==> config.mk <==
export PLATFORM = asap7
export DESIGN_NAME = hazard_ctrl
export DESIGN_NICKNAME = d
export VERILOG_FILES = /design/src/rtl/hazard_ctrl.sv
export SDC_FILE = /design/constraint.sdc
export NUM_CORES = 1
export LEC_CHECK = 0
export BUFFER_PORTS_ARGS = -buffer_cell BUFx2_ASAP7_75t_R
export CORE_MARGIN = 1
export CORE_UTILIZATION = 42
export CORNER = BC
export CTS_CLUSTER_SIZE = 20
export DETAILED_ROUTE_END_ITERATION = 10
export HOLD_SLACK_MARGIN = 2.0
export MAX_ROUTING_LAYER = M5
export PLACE_DENSITY = 0.91
export SLEW_MARGIN = 15
export SYNTH_ARGS = -nofsm -noshare
export SYNTH_HDL_FRONTEND = slang
export SYNTH_SLANG_ARGS = --single-unit
==> constraint.sdc <==
# times in ps, capacitances in fF
create_clock -name Clk -period 220 [get_ports Clk]
set_input_delay 44 -clock Clk [delete_from_list [all_inputs] [get_ports Clk]]
set_output_delay 44 -clock Clk [all_outputs]
set_load 5 [all_outputs]
==> src/rtl/hazard_ctrl.sv <==
// hazard_ctrl: MIPS pipeline hazard controller (load-use stall, branch squash, mul/div hold).
// Optional stall statistics counter enabled by defining HAZARD_STATS_EN.
`default_nettype none

module hazard_ctrl #(
  parameter int MD_LATENCY  = 4,
  parameter int CNT_W       = 4,
  parameter int STALL_CNT_W = 16
) (
  input  logic                   Clk,
  input  logic                   Rst,
  input  logic [4:0]             Rs_ID,
  input  logic [4:0]             Rt_ID,
  input  logic                   UsesRt_ID,
  input  logic                   MemRead_Ex,
  input  logic [4:0]             WReg_Ex,
  input  logic                   BranchTaken_Ex,
  input  logic                   MulDiv_Ex,
  output logic                   PCWrite,
  output logic                   IF_ID_Write,
  output logic                   IF_ID_Flush,
  output logic                   ID_EX_Write,
  output logic                   ID_EX_Flush,
  output logic                   MD_Busy,
  output logic [STALL_CNT_W-1:0] StallCount
);

  typedef enum logic [0:0] {
    RUN     = 1'b0,
    MD_BUSY = 1'b1
  } state_t;

  localparam logic [CNT_W-1:0] MD_INIT = CNT_W'(MD_LATENCY - 1);
  localparam logic [CNT_W-1:0] CNT_ONE = CNT_W'(1);

  state_t           state_q, state_d;
  logic [CNT_W-1:0] cnt_q, cnt_d;
  logic             load_use;

  // Register 0 is hardwired to zero, so a load targeting it can never create a dependency.
  assign load_use = MemRead_Ex && (WReg_Ex != 5'd0) &&
                    ((WReg_Ex == Rs_ID) || (UsesRt_ID && (WReg_Ex == Rt_ID)));

  always_ff @(posedge Clk or posedge Rst) begin
    if (Rst) begin
      state_q <= RUN;
      cnt_q   <= '0;
    end else begin
      state_q <= state_d;
      cnt_q   <= cnt_d;
    end
  end

  always_comb begin
    state_d     = state_q;
    cnt_d       = cnt_q;
    PCWrite     = 1'b1;
    IF_ID_Write = 1'b1;
    IF_ID_Flush = 1'b0;
    ID_EX_Write = 1'b1;
    ID_EX_Flush = 1'b0;
    MD_Busy     = 1'b0;
    case (state_q)
      RUN: begin
        if (BranchTaken_Ex) begin
          IF_ID_Flush = 1'b1;
          ID_EX_Flush = 1'b1;
        end else if (MulDiv_Ex) begin
          PCWrite     = 1'b0;
          IF_ID_Write = 1'b0;
          ID_EX_Write = 1'b0;
          state_d     = MD_BUSY;
          cnt_d       = MD_INIT;
        end else if (load_use) begin
          PCWrite     = 1'b0;
          IF_ID_Write = 1'b0;
          ID_EX_Flush = 1'b1;
        end
      end
      MD_BUSY: begin
        MD_Busy = 1'b1;
        // Cnt==1 is the release cycle: the front end moves again while the op finishes in EX.
        if (cnt_q > CNT_ONE) begin
          PCWrite     = 1'b0;
          IF_ID_Write = 1'b0;
          ID_EX_Write = 1'b0;
          cnt_d       = cnt_q - CNT_ONE;
        end else begin
          state_d = RUN;
          cnt_d   = '0;
        end
      end
      default: begin
        state_d = RUN;
        cnt_d   = '0;
      end
    endcase
  end

`ifdef HAZARD_STATS_EN
  logic [STALL_CNT_W-1:0] stall_cnt_q;

  always_ff @(posedge Clk or posedge Rst) begin
    if (Rst) begin
      stall_cnt_q <= '0;
    end else if (!PCWrite && (stall_cnt_q != '1)) begin
      stall_cnt_q <= stall_cnt_q + STALL_CNT_W'(1);
    end
  end

  assign StallCount = stall_cnt_q;
`else
  assign StallCount = '0;
`endif

endmodule

`default_nettype wire

==> impl_metrics.json <==
{
  "drt-total-wl_um": 157,
  "share_of_yosys_cell_area_claimed_by_the_top_area_cell_type_pct": 23.6,
  "floorplan.die.height_um": 6.37,
  "report.power.total_mw": 0.328,
  "layout_worst_path_cycle_share_pct": 96.9,
  "power.static_leakage_nw": 5.41,
  "yosys.area_share.adder_pct": 0,
  "place_hpwl_um": 150,
  "floorplan.die_area_um2": 40.6,
  "synth-compound-area-share_pct": 20.9,
  "nets": 124,
  "crit_path_category": "flop to primary output",
  "num_rows": 15,
  "synthDistinctLibCells": 21,
  "power.density_cell_area_mw_per_mm2": 30400,
  "antenna-diode-count": 0,
  "synth_area_um2": 8.02,
  "share_of_final_layout_standard_cells_stronger_than_drive_strength_1_pct": 47.1,
  "ys_dominant_reg_cell": "DFFASRHQNx1",
  "ir_drop_mv": 11.2,
  "worstSkewPairLatency_ps": 26,
  "routed_wire_per_std_cell_um": 1.19,
  "fmax_mhz": 4690,
  "placement.io_buffers": 26,
  "reg2reg_setup_slack_ps": 93,
  "max-cap-violations": 0,
  "io_pins": 43,
  "critical_path.cell_chain": "NAND2x1 -> OA21x2 -> NAND2x1 -> OA21x2 -> BUFx2",
  "synthTopCellsByCount": "BUFx2, INVx1, OA21x2, XOR2x2, DFFASRHQNx1",
  "wl_m2_um": 54,
  "synth.yosys.seq_area_share_pct": 23.6,
  "place_congestion": 0.564,
  "r2r.worst_path.cells": 3,
  "post_synth_inst_count": 69,
  "area_growth_syn_to_layout_pct": 34.2,
  "fin_worst_skew_ps": 0.939,
  "slew_headroom_pct": 86.4,
  "drt_iter0_drc": 2,
  "cp_data_arrival_time_ps": 169,
  "synth-simple-area-share_pct": 13.6,
  "setup.worst_path.end_class": "primary output",
  "netlist.top_cell.by_area": "DFFASRHQNx1",
  "holdCritPathClass": "input port to asynchronous set/reset pin",
  "grt_start_max_net_pins": 7,
  "final.setup.tns_ps": 0,
  "post_synth_xor_area_fraction_pct": 20.4,
  "wl_m3_um": 74,
  "critPathMaxFanout": 5,
  "critPathRequiredTime_ps": 176,
  "placed_cells": 127,
  "layoutNonFillerInstCount": 132,
  "clk_transition_reported_paths_ps": 9,
  "synth_most_common_cell": "BUFx2",
  "drv_slew": 0,
  "crit-reg2reg-launch": "state_q$_DFF_PP0_",
  "width_of_the_chip_um": 6.37,
  "multi_input_area_um2": 4.40,
  "setup_repair_after_global_routing_missed_its_margin": "false",
  "timing.critical_path.from_type": "flop",
  "first_pass_grt_wire_length_um": 265,
  "main_combinational_cell_family_by_area_after_synthesis": "compound AO/OA/AOI/OAI gates",
  "synth.ff_latch_count": 5,
  "layout.area.seq_um2": 1.90,
  "detail_route.vias_per_cell": 4.56,
  "synth.avg_cell_area_um2": 0.116,
  "final.fill_count": 107,
  "numCtsBuffers": 3,
  "globalRoute.totalOverflow": 0,
  "vias_in_the_first_global_route": 684,
  "ys_warn_count": 1,
  "setup_viol": 0,
  "layout_min_cycle_time_ps": 213,
  "m4_length_um": 17,
  "dr_total_vias": 602,
  "cts-root-to-sink-buffers": 2,
  "most_area_consuming_cells_after_synthesis": "DFFASRHQNx1, BUFx2, XOR2x2",
  "tritoncts_sinks": 5,
  "measured_slew_at_the_worst_slew_check_pin_ps": 43.6,
  "status": "complete, no violations",
  "cts.htree.levels": 1,
  "cts-resized-gates": 0,
  "starting_density_of_the_core_pct": 45.8,
  "timing.rr.end": "cnt_q[2]$_DFFE_PP0P_",
  "tritoncts": "done",
  "final_hold_viol_count": 0,
  "crit_path_start": "state_q$_DFF_PP0_",
  "worst_path_max_delay_cell": "DFFASRHQNx1",
  "drc": 0,
  "placeableCoreArea_um2": 17.5,
  "critical_path.max_stage_delay_ps": 55,
  "clock_tree.root_cell": "BUFx2",
  "drt-pass1-iter-count": 2,
  "async_flop_share_pct": 100,
  "gr-usage-all-layers_pct": 6.70,
  "detail-route-antenna-nets": 0,
  "endpoint": "IF_ID_Write"
}
[through the flow]
step                instance area, um^2  worst slack (ps)  hold WS (ps)  util (%)
floorplan                          8.85              22.4          41.5         -
global placement                   10.4              14.8          43.2      59.3
detailed placement                 10.4              12.8          42.9      59.3
CTS                                10.7              1.25          21.0      61.0
global route                       10.8             0.954          21.1      61.5
finish                             10.8              6.79          20.9      61.5
[layout by cell type, fill, tap and decap left out, drive strengths merged]
cell,instances
DFFASRHQN,5
OR4,2
TIELO,16
NOR2,1
AND2,1
NAND2,4
OA21,7
XOR2,9
OR5,1
INV,7
XNOR2,1
OAI21,4
AO32,1
AOI21,1
TIEHI,5
AND3,1
AO21,3
BUF,32
NAND3,1
[kinds of logic (layout without fill, tap and decap cells)]
group | Yosys count | after routing
AO/OA/AOI/OAI | 16 | 16
XOR/XNOR | 10 | 10
buffers and inverters | 25 | 39
flip-flops | 5 | 5
other | 2 | 21
AND/OR/NAND/NOR | 11 | 11
[layer usage]
layer	vias to the layer above	track usage, %	share of wire, %
M5	0	3.34	7.0
M4	18	2.86	11
M1	249	-	-
M6	0	-	0
M3	51	9.70	47
M7	-	-	0
M2	284	9.60	34
[sequential cells by signal, summed over array words and instances (netlist names)]
register and cells:
cnt_q 4, state_q 1
[worst min-delay path by stage]
stage | startpoint | endpoint | slack, ps | cells after the start
6_report | Rst | state_q$_DFF_PP0_ | 21 | 2
5_1_grt | Rst | cnt_q[0]$_DFFE_PP0P_ | 21 | 2
4_1_cts | Rst | cnt_q[0]$_DFFE_PP0P_ | 21 | 2
3_5_place_dp | cnt_q[3]$_DFFE_PP0P_ | cnt_q[3]$_DFFE_PP0P_ | 43 | 1
3_3_place_gp | cnt_q[3]$_DFFE_PP0P_ | cnt_q[3]$_DFFE_PP0P_ | 43 | 1
2_1_floorplan | cnt_q[3]$_DFFE_PP0P_ | cnt_q[3]$_DFFE_PP0P_ | 41 | 1
[worst max-delay path: cells and delay by family (launching register included)]
family,cells,cell delay (ps)
buffers and inverters,1,19
AND/OR/NAND/NOR,2,29
AO/OA/AOI/OAI,2,37
flip-flops,1,55
[where the power goes]
part,switching [mW],internal [mW]
sequential,0.0196,0.0533
clock,0.0140,0.0238
combinational,0.120,0.0972
total,0.153,0.174
[final cells by class]
cell class              instances  area share, %
multi-input cells              37           40.9
repair buffers                 28           19.2
flip-flops and latches          5           17.6
tie cells                      21           8.54
well taps                      30           8.13
inverters                       7           2.85
clock buffers                   4           2.71
[repair_timing]
action / CTS / global route
hold buffers: 0 / 0
setup endpoints to repair: 0 / 2
setup buffers: 0 / 1
hold endpoints to repair: 0 / 0
(Power assumes the default switching activity.)
